### config.mk
export PLATFORM = asap7
export DESIGN_NAME = ram_fifo_ctrl
export DESIGN_NICKNAME = d
export VERILOG_FILES = /design/src/rtl/ram_pkg.sv /design/src/rtl/ram_fifo_obuf.sv /design/src/rtl/ram_fifo_ctrl.sv
export SDC_FILE = /design/constraint.sdc
export NUM_CORES = 1
export LEC_CHECK = 0
export ABC_AREA = 1
export BUFFER_PORTS_ARGS = -buffer_cell BUFx2_ASAP7_75t_R
export CORE_MARGIN = 1.5
export CORE_UTILIZATION = 50
export CORNER = BC
export CTS_CLUSTER_DIAMETER = 40
export CTS_CLUSTER_SIZE = 16
export DETAILED_ROUTE_END_ITERATION = 6
export PLACE_DENSITY_LB_ADDON = 0.1
export RECOVER_POWER = 50
export SETUP_SLACK_MARGIN = 30.0
export SLEW_MARGIN = 10
export SYNTH_ARGS = -nofsm -noshare
export SYNTH_HDL_FRONTEND = slang
export SYNTH_SLANG_ARGS = --single-unit
export TNS_END_PERCENT = 30
### constraint.sdc
# times in ps, capacitances in fF
create_clock -name clk -period 450 [get_ports clk]
set_input_delay 22.5 -clock clk [delete_from_list [all_inputs] [get_ports clk]]
set_output_delay 22.5 -clock clk [all_outputs]
set_load 5 [all_outputs]
### src/rtl/ram_pkg.sv
// Shared constants and types for the RAM-backed FIFO controller.
package ram_pkg;
  localparam int DATA_W = 8;
  localparam int ADDR_W = 6;
  localparam int DEPTH  = 2 ** ADDR_W;

  typedef enum logic {
    RR_WRITE = 1'b0,
    RR_READ  = 1'b1
  } rr_t;
endpackage

### src/rtl/ram_fifo_obuf.sv
// Two-entry output skid buffer: captured RAM words in, valid/ready stream out.
module ram_fifo_obuf
  import ram_pkg::*;
(
  input  logic              clk,
  input  logic              rst,
  input  logic              i_push,
  input  logic [DATA_W-1:0] i_push_data,
  input  logic              i_pop_ready,
  output logic [DATA_W-1:0] o_data,
  output logic              o_valid,
  output logic [1:0]        o_occ
);
  logic [DATA_W-1:0] r_head_data;
  logic              r_head_valid;
  logic [DATA_W-1:0] r_tail_data;
  logic              r_tail_valid;
  logic              w_pop;

  assign w_pop = r_head_valid && i_pop_ready;

  // The head register is the output, so out_data/out_valid come straight from flops.
  always_ff @(posedge clk or posedge rst) begin
    if (rst) begin
      r_head_data  <= '0;
      r_head_valid <= 1'b0;
      r_tail_data  <= '0;
      r_tail_valid <= 1'b0;
    end else if (w_pop) begin
      if (r_tail_valid) begin
        r_head_data  <= r_tail_data;
        r_head_valid <= 1'b1;
      end else if (i_push) begin
        r_head_data  <= i_push_data;
        r_head_valid <= 1'b1;
      end else begin
        r_head_valid <= 1'b0;
      end
      if (r_tail_valid && i_push) begin
        r_tail_data  <= i_push_data;
        r_tail_valid <= 1'b1;
      end else begin
        r_tail_valid <= 1'b0;
      end
    end else if (i_push) begin
      if (!r_head_valid) begin
        r_head_data  <= i_push_data;
        r_head_valid <= 1'b1;
      end else begin
        r_tail_data  <= i_push_data;
        r_tail_valid <= 1'b1;
      end
    end
  end

  assign o_data  = r_head_data;
  assign o_valid = r_head_valid;
  assign o_occ   = {1'b0, r_head_valid} + {1'b0, r_tail_valid};
endmodule

### src/rtl/ram_fifo_ctrl.sv
// FIFO controller using an external 64x8 single-port synchronous RAM as storage,
// with round-robin write/read arbitration and a 2-entry output buffer.
module ram_fifo_ctrl
  import ram_pkg::*;
(
  input  logic              clk,
  input  logic              rst,
  input  logic [DATA_W-1:0] in_data,
  input  logic              in_valid,
  output logic              in_ready,
  output logic [DATA_W-1:0] out_data,
  output logic              out_valid,
  input  logic              out_ready,
  output logic [ADDR_W:0]   count,
  output logic              full,
  output logic              empty,
  output logic [DATA_W-1:0] ram_data,
  output logic              ram_r,
  output logic [ADDR_W-1:0] ram_address,
  output logic              ram_en,
  input  logic [DATA_W-1:0] ram_out
);
  localparam logic [ADDR_W:0] CNT_DEPTH = (ADDR_W + 1)'(DEPTH);

  logic [ADDR_W-1:0] r_wr_ptr;
  logic [ADDR_W-1:0] r_rd_ptr;
  logic [ADDR_W:0]   r_ram_cnt;
  logic              r_inflight;
  rr_t               r_rr;
  rr_t               w_rr_next;
  logic [1:0]        w_occ;
  logic [2:0]        w_pending;
  logic              w_wr_elig;
  logic              w_rd_elig;
  logic              w_wr_req;
  logic              w_wr_grant;
  logic              w_rd_grant;

  assign w_pending = {1'b0, w_occ} + {2'b00, r_inflight};
  assign w_wr_elig = r_ram_cnt < CNT_DEPTH;
  assign w_rd_elig = (r_ram_cnt != '0) && (w_pending < 3'd2);
  assign w_wr_req  = in_valid && w_wr_elig;

  // Grants are masked during reset so the RAM never sees an enable while rst is high.
  always_comb begin
    w_wr_grant  = 1'b0;
    w_rd_grant  = 1'b0;
    in_ready    = 1'b0;
    w_rr_next   = r_rr;
    ram_en      = 1'b0;
    ram_r       = 1'b0;
    ram_address = '0;
    ram_data    = '0;
    if (!rst) begin
      in_ready   = w_wr_elig && !(w_rd_elig && r_rr == RR_READ);
      w_wr_grant = w_wr_req && !(w_rd_elig && r_rr == RR_READ);
      w_rd_grant = w_rd_elig && !(w_wr_req && r_rr == RR_WRITE);
      if (w_wr_req && w_rd_elig) begin
        w_rr_next = (r_rr == RR_WRITE) ? RR_READ : RR_WRITE;
      end
      if (w_wr_grant) begin
        ram_en      = 1'b1;
        ram_address = r_wr_ptr;
        ram_data    = in_data;
      end else if (w_rd_grant) begin
        ram_en      = 1'b1;
        ram_r       = 1'b1;
        ram_address = r_rd_ptr;
      end
    end
  end

  always_ff @(posedge clk or posedge rst) begin
    if (rst) begin
      r_wr_ptr   <= '0;
      r_rd_ptr   <= '0;
      r_ram_cnt  <= '0;
      r_inflight <= 1'b0;
      r_rr       <= RR_WRITE;
    end else begin
      r_rr       <= w_rr_next;
      r_inflight <= w_rd_grant;
      if (w_wr_grant) begin
        r_wr_ptr  <= r_wr_ptr + 1'b1;
        r_ram_cnt <= r_ram_cnt + 1'b1;
      end else if (w_rd_grant) begin
        r_rd_ptr  <= r_rd_ptr + 1'b1;
        r_ram_cnt <= r_ram_cnt - 1'b1;
      end
    end
  end

  // RAM read data is valid only the cycle after the grant; capture it then.
  ram_fifo_obuf u_obuf (
    .clk         (clk),
    .rst         (rst),
    .i_push      (r_inflight),
    .i_push_data (ram_out),
    .i_pop_ready (out_ready),
    .o_data      (out_data),
    .o_valid     (out_valid),
    .o_occ       (w_occ)
  );

  assign count = r_ram_cnt + (ADDR_W + 1)'(r_inflight) + (ADDR_W + 1)'(w_occ);
  assign full  = r_ram_cnt == CNT_DEPTH;
  assign empty = count == '0;
endmodule

=== Word-level counts from Yosys, hierarchy flattened ===
Cells that the tools add are included.

* $add $sub $neg: 8
* $lt $le $gt $ge: 2
* Equal/unequal tests: 3
* Multiplexer cells: 33
* Bitwise gates (word level): 3
* Reduce and logical (&&, ||, !) cells: 23

{| class="wikitable"
|+ Operator list
! kind !! number
|-
| two-way mux 8 bit || 11
|-
| two-way mux 6 bit || 3
|-
| two-way mux 1 bit || 17
|-
| two-way mux 7 bit || 2
|-
| adder 6 x 1 -> 6 bit (second input constant) || 2
|-
| logical AND 1 bit || 10
|-
| nonzero test 2 bit || 4
|-
| adder 7 x 1 -> 7 bit || 1
|-
| adder 7 x 1 -> 7 bit (second input constant) || 1
|-
| adder 7 x 2 -> 7 bit || 1
|-
| equality test 7 bit (second input constant) || 1
|-
| logical NOT 7 bit || 1
|-
| less-than comparator 7 bit (second input constant) || 1
|-
| nonzero test 7 bit || 1
|-
| subtractor 7 x 1 -> 7 bit (second input constant) || 1
|-
| AND reduction 2 bit || 3
|-
| AND reduction 3 bit || 2
|-
| inequality test 2 bit (second input constant) || 2
|-
| adder 2 x 1 -> 3 bit || 1
|-
| less-than comparator 3 x 2 -> 1 bit (second input constant) || 1
|-
| inverter 1 bit || 3
|-
| adder 1 x 1 -> 2 bit || 1
|-
| logical NOT 1 bit || 2
|}

* Register bits after elaboration: 39
* Input bits: 20
* Output and inout port bits: 35

=== Depth between registers and ports, before layout ===
Gate-level depths: netlist (run 1).

* Word-level depth: 10
* Depth in mapped cells: 13

=== Modules after synthesis ===
Synthesis (run 1) repeated with hierarchy kept, for this count alone.

* Cell total of the unflattened synthesis: 288
* Area total of the unflattened synthesis: 39.483 µm²

{| class="wikitable"
|+ By module, submodules not included
! module !! times used !! cells each !! area each (µm²) !! seq. area each (µm²)
|-
| ram_fifo_ctrl || 1 || 174 || 23.386 || 7.961
|-
| ram_fifo_obuf || 1 || 114 || 16.096 || 6.823
|}

=== Least setup slack after synthesis (run 1) ===
OpenSTA, ideal clock, no wires.

* Path type: register to output
* From: register u_obuf.r_head_valid, in the netlist u_obuf.o_valid
* To: output port empty
* Arrival time: 280.4 ps
* Data required time: 427.5 ps
* Setup slack: 147.1 ps
* Cell stages (with the launch flop): 9
* Path buffers: 0
* Path through: DFFASRHQNx1 -> NOR2x1 -> INVx1 -> NAND2x1 -> FAx1 -> INVx1 -> FAx1 -> OR5x1 -> NOR3x1

* Longest elaborated chain between the ends: 3

{| class="wikitable"
|+ Ends and longest elaborated chain
! what !! line !! RTL
|-
| from (decl) || ram_fifo_obuf.sv:15 || <nowiki>logic r_head_valid;</nowiki>
|-
| from (signal assigned) || ram_fifo_obuf.sv:26 || <nowiki>r_head_valid <= 1'b0;</nowiki>
|-
| from (signal assigned) || ram_fifo_obuf.sv:32 || <nowiki>r_head_valid <= 1'b1;</nowiki>
|-
| from (signal assigned) || ram_fifo_obuf.sv:35 || <nowiki>r_head_valid <= 1'b1;</nowiki>
|-
| adder 1 x 1 -> 2 bit || ram_fifo_obuf.sv:58 || <nowiki>assign o_occ = {1'b0, r_head_valid} + {1'b0, r_tail_valid};</nowiki>
|-
| adder 7 x 2 -> 7 bit || ram_fifo_ctrl.sv:105 || <nowiki>assign count = r_ram_cnt + (ADDR_W + 1)'(r_inflight) + (ADDR_W + 1)'(w_occ);</nowiki>
|-
| via count[1] || ram_fifo_ctrl.sv:14 || <nowiki>output logic [ADDR_W:0] count,</nowiki>
|-
| logical NOT 7 bit || ram_fifo_ctrl.sv:107 || <nowiki>assign empty = count == '0;</nowiki>
|-
| to (decl) || ram_fifo_ctrl.sv:16 || <nowiki>output logic empty,</nowiki>
|}

The timed path passes the listed nets, and every way through them passes these cells.

=== Final worst setup path (run 1) ===
* From: register u_obuf.r_head_valid, in the netlist u_obuf.o_valid
* To: output port empty

* Longest elaborated chain between the ends: 3

{| class="wikitable"
|+ Ends and longest elaborated chain
! what !! line
|-
| adder 1 x 1 -> 2 bit || ram_fifo_obuf.sv:58
|-
| adder 7 x 2 -> 7 bit || ram_fifo_ctrl.sv:105
|-
| logical NOT 7 bit || ram_fifo_ctrl.sv:107
|}

Every way passes these cells.

==> reports/results.txt, run 1 <==
status: completed
sequential power share: 31.1%
delay-heaviest family, CP: simple AND/OR/NAND/NOR gates
most frequent cells in the layout: 69 x BUFx2, 39 x INVx1, 39 x DFFASRHQNx1, 39 x TIEHIx1, 26 x NOR2x1
Root Buffer: BUFx2
Residual DRC: 0
commonest non-fill, non-tap cell in the layout: BUFx2
cell taking the most area after synthesis: DFFASRHQNx1
largest net degree at the start of global routing: 41
Switching Share: 47.6%
GRT Resource Usage Total: 6.51%
Worst-Skew Late Latency: 39 ps
diode count: 0
Leakage: 21.6 nW
WP data required: 428 ps
fmax: 2.94 GHz
RSZ-0062 raised after global routing: false
CP Max Fanout: 5
DR WL/cell: 1.62 microns
CTS tree: built
crit path DAT: 318 ps
Power Density: 22600 nW/um^2
Placed Area: 42.4 sq um
DIE WIDTH: 11.5 microns
number of instances in the placed design: 399
Final ANT Viol Nets: 0
fin nets: 377
standard-cell row count: 30
slowest stage delay, CP: 59 ps
CTS Buf Count: 5
Hold Vio Cnt, Final: 0
IO Pins: 55
clk_skew: 3.16 ps
H-tree depth: 2
crit-path cells: NOR2x1, INVx1, NAND2x1, FAx1, INVx1, FAx1, AND3x1, NAND2x1, NOR2x1, XOR2x2, INVx1, NOR3x1, BUFx2
Synth cell types: 34
Post-Route WL: 672 microns
mapped cell area: 35.7 sq um
Async SR Flop Fraction: 100%
final setup fails: 0
WS Path Type: flip-flop to output pin
Psw: 466 uW
worst reg2reg startpoint: r_ram_cnt[1]
Power Internal: 514 uW
dpl hpwl: 523 microns
Seq cells post-synth: 39
input/output buffers: 54
Final WS setup: 110 ps
Design Power: 980 uW
Worst-path clk slew: 26 ps
WP buf/inv: 4
final instance area: 43.4 sq um
Crit. Startpoint: u_obuf.o_valid
share of post-route cells with drive strength above 1: 31.6%
Final Util: 63.6%
hold crit path type: primary input to flip-flop
CP dominant cell by count: INVx1
via-per-instance ratio: 5.98
number of global-route vias before repair: 2368
initial core utilization: 52.4%
clock network fraction of design power: 6.3%
RePlAce Congestion: 0.543
CTS Buffer Depth: 2
setup TNS: 0 ps
max-slew violations: 0
Peak VDD IR: 6.26 mV
Die Height: 11.5 microns
Worst Tran Pin Value: 128 ps
Sink Count: 39
Congestion Overflow GR: 0
Syn Area/Cell: 0.140 sq um
filler instances: 411
DR vias: 2474
Worst setup SP type: flip-flop
Synth Flop Type: DFFASRHQNx1
top cells by area, synth: DFFASRHQNx1 41%, XOR2x2 9.4%, NOR2x1 6.1%
Critical Path Sink Type: output pin
worst slack at placement: 153 ps
Worst slew margin: 59.9%
Area Growth Syn to Fin: 21.6%
Min Hold Slack: 6.80 ps
launch point of the worst hold path: ram_out[1]
minimum clock period: 340 ps
DR iter-0 viols: 50
Worst path slowest cell: DFFASRHQNx1
Non-Filler Instances: 414
Max-Cap Viols: 0
Gate power share: 62.7%
core outline area: 68.2 sq um
share of the synthesized area in the top cell type: 41.4%
die area: 131 sq um
Yosys warnings: 1
sequential area share after synthesis: 41.4%
Synth Instances: 255
final worst-path cycle share: 75.6%
drt first pass iters: 4
first-pass GRT wire length: 1.15 mm
==> state kept, by name, summed over array words and instances (netlist names) <==
register / count
r_rr: 1
u_obuf.r_tail_data: 8
r_rd_ptr: 6
r_inflight: 1
u_obuf.r_tail_valid: 1
r_wr_ptr: 6
u_obuf.o_valid: 1
u_obuf.o_data: 8
r_ram_cnt: 7
==> cells in the mapped netlist (2+ instances only) <==
library cell / instances
DFFASRHQNx1: 39
INVx1: 38
NOR2x1: 25
AO21x1: 24
NAND2x1: 24
XOR2x2: 21
AND3x1: 15
OAI22x1: 10
AND2x2: 8
BUFx2: 7
OAI21x1: 6
AOI21x1: 5
AO32x1: 3
FAx1: 3
NAND3x1: 3
OA21x2: 3
AND3x2: 2
NAND2x2: 2
NOR3x1: 2
==> routing by layer <==
layer | share of wire, % | vias up | global-route usage, % | wire (microns)
M2 | 40 | 1355 | 15.2 | 268
M1 | - | 961 | - | -
M4 | 11 | 24 | 3.53 | 76
M6 | 0 | 0 | 0 | 0
M3 | 45 | 134 | 11.4 | 302
M5 | 3.6 | 0 | 1.97 | 24
M7 | 0 | - | 0 | 0
==> path summary, 6_finish.rpt <==
| kind | slack, ps | cells past startpoint | end |
|---|---|---|---|
| min reg2reg | 39 | 1 | u_obuf.o_data[7] |
| min in group asynchronous | 26 | 3 | r_ram_cnt[5] |
| max in group asynchronous | 395 | 3 | r_rd_ptr[4] |
| max reg2reg | 152 | 9 | r_ram_cnt[6] |
| max | 110 | 13 | empty |
| min | 7 | 4 | u_obuf.o_data[1] |
==> repair_timing <==
| action | CTS | global route |
|---|---|---|
| resized for setup | 0 | 0 |
| hold endpoints to repair | 16 | 0 |
| setup buffers | 0 | 0 |
| hold buffers | 8 | 0 |
==> cell families after synthesis <==
group | share of synthesized area [%]
AOI/OAI and AO/OA | 16.1
xor gates and xnor gates | 10.4
adders and majority gates | 1.71
buffers and inverters | 7.39
DFF | 41.4
other | 0.122
and+or+nand+nor | 22.9
==> tightest hold or removal path, delay by kind of cell <==
kind / cells / cell delay [ps]
compound gates: 1 / 6
buf+inv: 2 / 23
simple gates: 1 / 8
==> layout make-up <==
cell class              count  area, sq um  area share, %
multi-input cells         165         18.2           41.9
flip-flops and latches     39         14.8           34.0
repair buffers             63         4.59           10.6
inverters                  41         1.88           4.33
well taps                  60         1.75           4.03
tie cells                  39         1.71           3.93
clock buffers               6        0.437           1.01
clock inverters             1       0.0729          0.168
==> power by group through the flow <==
stage | registers, mW | logic, mW | clock network [mW]
finish | 0.304 | 0.614 | 0.0616
global route | 0.310 | 0.643 | 0.0666
CTS | 0.305 | 0.621 | 0.0624
detailed placement | 0.309 | 0.618 | 0
global placement | 0.308 | 0.615 | 0
floorplan | 0.290 | 0.537 | 0
Power figures use the tool's default switching activity.
==> run 2: changes to the inputs <==
==> constraint.sdc (replaced) <==
# times in ps, capacitances in fF
create_clock -name clk -period 360 [get_ports clk]
set_input_delay 18 -clock clk [delete_from_list [all_inputs] [get_ports clk]]
set_output_delay 18 -clock clk [all_outputs]
set_load 5 [all_outputs]
==> run 2 against run 1 <==
Compared with the run above:
- sequential share of layout area fell by 1.1 points
- sequential cell count is the same
- power increased by 29%
- clock power up 66%
- global-route usage shrank 0.10 points
- setup slack lost 69 ps
- combinational power increased by 27%
- highest routed layer unchanged
- utilization increased by 2.1 points
- routed wire length grew 3.0%
- clock skew increased by 1.0 ps
- sequential power rose by 25%
- register-to-register slack got worse by 62 ps
==> reports/results.txt, run 2 (synthesis gave the netlist of run 1 again) <==
setup TNS: 0 ps
hold crit path type: primary input to flip-flop
input/output buffers: 54
filler instances: 383
via-per-instance ratio: 5.93
Peak VDD IR: 7.77 mV
Root Buffer: BUFx2
minimum clock period: 319 ps
Die Height: 11.5 microns
Leakage: 22.8 nW
DR vias: 2548
routed wl M3: 326 microns
Worst slew margin: 59.8%
dpl hpwl: 521 microns
M4 Wirelength: 85 microns
WP buf/inv: 4
RSZ-0062 raised after global routing: true
WL M2: 263 microns
drt first pass iters: 3
DR WL/cell: 1.61 microns
Critical Path Sink Type: output pin
crit-path cells: NOR2x1, INVx2, NAND2x1, FAx1, INVx1, FAx1, AND3x1, NAND2x1, NOR2x1, XOR2x2, INVx1, NOR3x1, BUFx2
die area: 131 sq um
initial core utilization: 52.4%
Worst path slowest cell: DFFASRHQNx1
diode count: 0
core outline area: 68.2 sq um
commonest non-fill, non-tap cell in the layout: BUFx2
Power Density: 28200 nW/um^2
Worst-Skew Late Latency: 40 ps
Sink Count: 39
fin nets: 392
final setup fails: 0
first-pass GRT wire length: 1.13 mm
GRT Resource Usage Total: 6.41%
clk_skew: 4.16 ps
Post-Route WL: 692 microns
number of global-route vias before repair: 2372
Congestion Overflow GR: 0
RePlAce Congestion: 0.542
Max-Cap Viols: 0
Hold Vio Cnt, Final: 0
max-slew violations: 0
CTS Buffer Depth: 2
IO Pins: 55
status: completed
slowest stage delay, CP: 53 ps
CTS tree: built
DIE WIDTH: 11.5 microns
Worst Tran Pin Value: 129 ps
WS Path Type: flip-flop to output pin
DR iter-0 viols: 58
WP data required: 342 ps
H-tree depth: 2
final worst-path cycle share: 88.6%
Area Growth Syn to Fin: 25.5%
Residual DRC: 0
Final ANT Viol Nets: 0
most frequent cells in the layout: 80 x BUFx2, 39 x DFFASRHQNx1, 39 x TIEHIx1
fmax: 3.14 GHz
delay-heaviest family, CP: simple AND/OR/NAND/NOR gates
largest net degree at the start of global routing: 41
Worst-path clk slew: 31 ps
crit path DAT: 301 ps
Worst setup SP type: flip-flop
CTS Buf Count: 5
standard-cell row count: 30
share of post-route cells with drive strength above 1: 34.9%
Design Power: 1.27 mW
CP Max Fanout: 3
-- run 2: changes by cell type in the layout (fill, tap and decap cells not counted) --
cell    before  now
BUFx12       0    1
BUFx2       69   80
BUFx3        0    3
INVx1       39   38
INVx2        0    1
INVx5        1    2
-- run 2: metal layers --
layer / global-route usage, % / vias up / part of all wire (%)
M1: - / 991 / -
M2: 14.6 / 1391 / 38
M3: 12.0 / 142 / 47
M4: 3.14 / 24 / 12
M5: 1.70 / 0 / 2.5
M6: 0 / 0 / 0
M7: 0 / - / 0
-- run 2: worst paths after layout --
| path | startpoint | to | slack, ps | cells after the start |
|---|---|---|---|---|
| worst max-delay path | u_obuf.o_valid | empty | 41 | 13 |
| worst min-delay path | ram_out[0] | u_obuf.o_data[0] | 3 | 4 |
| worst max register to register | r_ram_cnt[1] | r_ram_cnt[6] | 90 | 8 |
| worst min register to register | u_obuf.o_data[7] | u_obuf.o_data[7] | 39 | 1 |
| max in group asynchronous | rst | r_wr_ptr[4] | 312 | 3 |
| min in group asynchronous | rst | r_inflight | 21 | 3 |
-- run 2: cell type report --
class	count	area, sq um	share of cell area (%)
timing repair buffer	78	5.73	12.8
multi-input combinational	165	18.2	40.6
tie	39	1.71	3.80
clock inverter	2	0.175	0.390
clock buffer	6	0.598	1.33
tap	60	1.75	3.90
inverter	41	1.90	4.23
sequential	39	14.8	33.0
-- run 2: stage by stage --
step / cells / utilization, % / hold slack, ps / area [sq um] / setup slack [ps]
floorplan: 293 / - / 20.0 / 37.4 / 61.6
global placement: 400 / 62.3 / 34.1 / 42.5 / 75.7
detailed placement: 400 / 62.3 / 34.5 / 42.5 / 70.1
CTS: 425 / 65.3 / 0.172 / 44.5 / 31.6
global route: 430 / 65.7 / 0.349 / 44.8 / 27.2
finish: 430 / 65.7 / 2.50 / 44.8 / 41.1
-- run 2: tightest hold or removal path: cells and delay by family --
family,cells,cell delay (ps)
simple gates,1,8
compound gates,1,6
buf+inv,2,24
-- run 2: power by group --
part / leakage [nW] / total, mW / internal [mW] / switching [mW]
Clock: 0.576 / 0.102 / 0.0418 / 0.0602
Sequential: 4.59 / 0.381 / 0.286 / 0.0954
Combinational: 17.6 / 0.782 / 0.343 / 0.440
-- run 2: timing repair --
action,in CTS,in global routing
setup endpoints to repair,1,2
cloned,0,0
hold endpoints to repair,16,4
gates resized for setup,0,1
setup buffers,2,1
hold buffers,15,4
==> run 3: changes to the inputs <==
--- a/config.mk
+++ b/config.mk
@@ -7,6 +7,7 @@
 export LEC_CHECK = 0
 export ABC_AREA = 1
 export BUFFER_PORTS_ARGS = -buffer_cell BUFx2_ASAP7_75t_R
+export CORE_ASPECT_RATIO = 0.9
 export CORE_MARGIN = 1.5
 export CORE_UTILIZATION = 50
 export CORNER = BC
==> run 3 against run 2 <==
Compared with the run above:
- via count down 2.9%
- non-clock buffer count down 7
- sequential cell count unchanged
- sequential share of layout area up 0.43 points
- clock-buffer cell count up 1
- worst hold slack worse by 1.0 ps
- power down 0.56%
- first-iteration DRC count down 24%
- die area about the same
- register-to-register slack worse by 3 ps
- critical path type unchanged
- largest cell class unchanged
==> reports/results.txt, run 3 (synthesis gave the netlist of run 1 again) <==
commonest non-fill, non-tap cell in the layout: BUFx2
crit-path cells: NOR2x1, INVx2, NAND2x1, FAx1, INVx1, FAx1, AND3x1, NAND2x1, NOR2x1, XOR2x2, INVx1, NOR3x1, BUFx2
DR vias: 2474
Worst slew margin: 60.9%
CTS Buf Count: 5
WS Path Type: flip-flop to output pin
Final ANT Viol Nets: 0
Crit. Startpoint: u_obuf.r_tail_valid
WL M2: 260 microns
status: completed
final instance area: 44.3 sq um
number of global-route vias before repair: 2419
input/output buffers: 54
CTS tree: built
Hold Vio Cnt, Final: 0
initial core utilization: 51.5%
final worst-path cycle share: 88.4%
dpl hpwl: 509 microns
worst reg2reg startpoint: r_ram_cnt[6]
fmax: 3.14 GHz
IO Pins: 55
Sink Count: 39
RSZ-0062 raised after global routing: false
most frequent cells in the layout: 74 x BUFx2, 39 x DFFASRHQNx1, 39 x TIEHIx1
M4 Wirelength: 86 microns
clk_skew: 3.70 ps
final setup fails: 0
Congestion Overflow GR: 0
setup TNS: 0 ps
Worst-path clk slew: 28 ps
DR iter-0 viols: 44
core outline area: 69.3 sq um
WP data required: 342 ps
minimum clock period: 318 ps
Power Density: 28400 nW/um^2
Area Growth Syn to Fin: 23.9%
slowest stage delay, CP: 56 ps
Seq. cell area: 14.8 sq um
CTS Buffer Depth: 2
H-tree depth: 2
r2r setup slk: 87 ps
launch point of the worst hold path: ram_out[7]
fin nets: 385
routed wl M3: 292 microns
Post-Route WL: 666 microns
standard-cell row count: 29
Residual DRC: 0
Leakage: 22.4 nW
r2r endpoint: r_ram_cnt[4]
Final WS setup: 41.9 ps
Peak VDD IR: 8.89 mV
CP Max Fanout: 4
share of post-route cells with drive strength above 1: 33.6%
Final Util: 63.8%
die area: 131 sq um
hold crit path type: primary input to flip-flop
Worst path slowest cell: DFFASRHQNx1
RePlAce Congestion: 0.526
first-pass GRT wire length: 1.11 mm
Worst-Skew Late Latency: 40 ps
Min Hold Slack: 1.46 ps
Critical Path Sink Type: output pin
max-slew violations: 0
area taken by multi-input logic gates: 18.2 sq um
drt first pass iters: 2
DR top layer: M5
hold endpoint: u_obuf.o_data[7]
GRT Resource Usage Total: 6.49%
diode count: 0
via-per-instance ratio: 5.88
Placed Area: 42.4 sq um
Worst Tran Pin Value: 125 ps
Max-Cap Viols: 0
Worst setup SP type: flip-flop
filler instances: 412
Hold Crit Depth: 4
Root Buffer: BUFx2
DR WL/cell: 1.58 microns
largest net degree at the start of global routing: 41
Die Height: 11.0 microns
reg2reg path depth: 8
DIE WIDTH: 11.9 microns
worst slack at placement: 70.5 ps
crit path DAT: 300 ps
-- run 3: changes by cell type in the layout (fill, tap and decap cells not counted), sizes merged --
cell  delta
INV      -1
BUF      -6
-- run 3: worst max path at each step --
| stage | endpoint | depth (start not counted) |
|---|---|---|
| floorplan | empty | 8 |
| finish | empty | 13 |
| CTS | empty | 13 |
| detailed placement | empty | 13 |
| global placement | empty | 13 |
| global route | empty | 13 |
-- run 3: area by class of cell --
class	instances	area share, %
Clock inverter	1	0.198
Multi-Input combinational cell	165	41.1
Sequential cell	39	33.4
Tie cell	39	3.86
Tap cell	58	3.82
Timing Repair Buffer	71	11.8
Inverter	41	4.28
Clock buffer	7	1.52
-- run 3: layer usage --
metal / global-route usage, % / up-vias
M6: 0 / 0
M3: 11.6 / 137
M2: 14.8 / 1337
M1: - / 978
M4: 3.87 / 22
M7: 0 / -
M5: 1.81 / 0
-- run 3: through the flow --
step / std cells / total power, mW
after floorplan: 293 / 1.03
after global placement: 398 / 1.15
after detailed placement: 398 / 1.16
after CTS: 415 / 1.26
after global routing: 421 / 1.31
final: 421 / 1.26
-- run 3: timing repair --
item	CTS	global route
hold buffers	8	4
setup endpoints to repair	1	2
gates resized for setup	0	1
hold endpoints to repair	16	6
setup buffers	1	2
-- run 3: power by group --
part,switching [mW],internal (mW)
combinational,0.439,0.341
clock,0.0559,0.0430
sequential,0.0931,0.286
-- run 3: critical path: cells and delay by family, from the launching register on --
kind / cells / cell delay (ps)
xor gates and xnor gates: 1 / 25
and+or+nand+nor: 6 / 82
DFF: 1 / 56
adders and majority gates: 2 / 41
buffers and inverters: 4 / 55
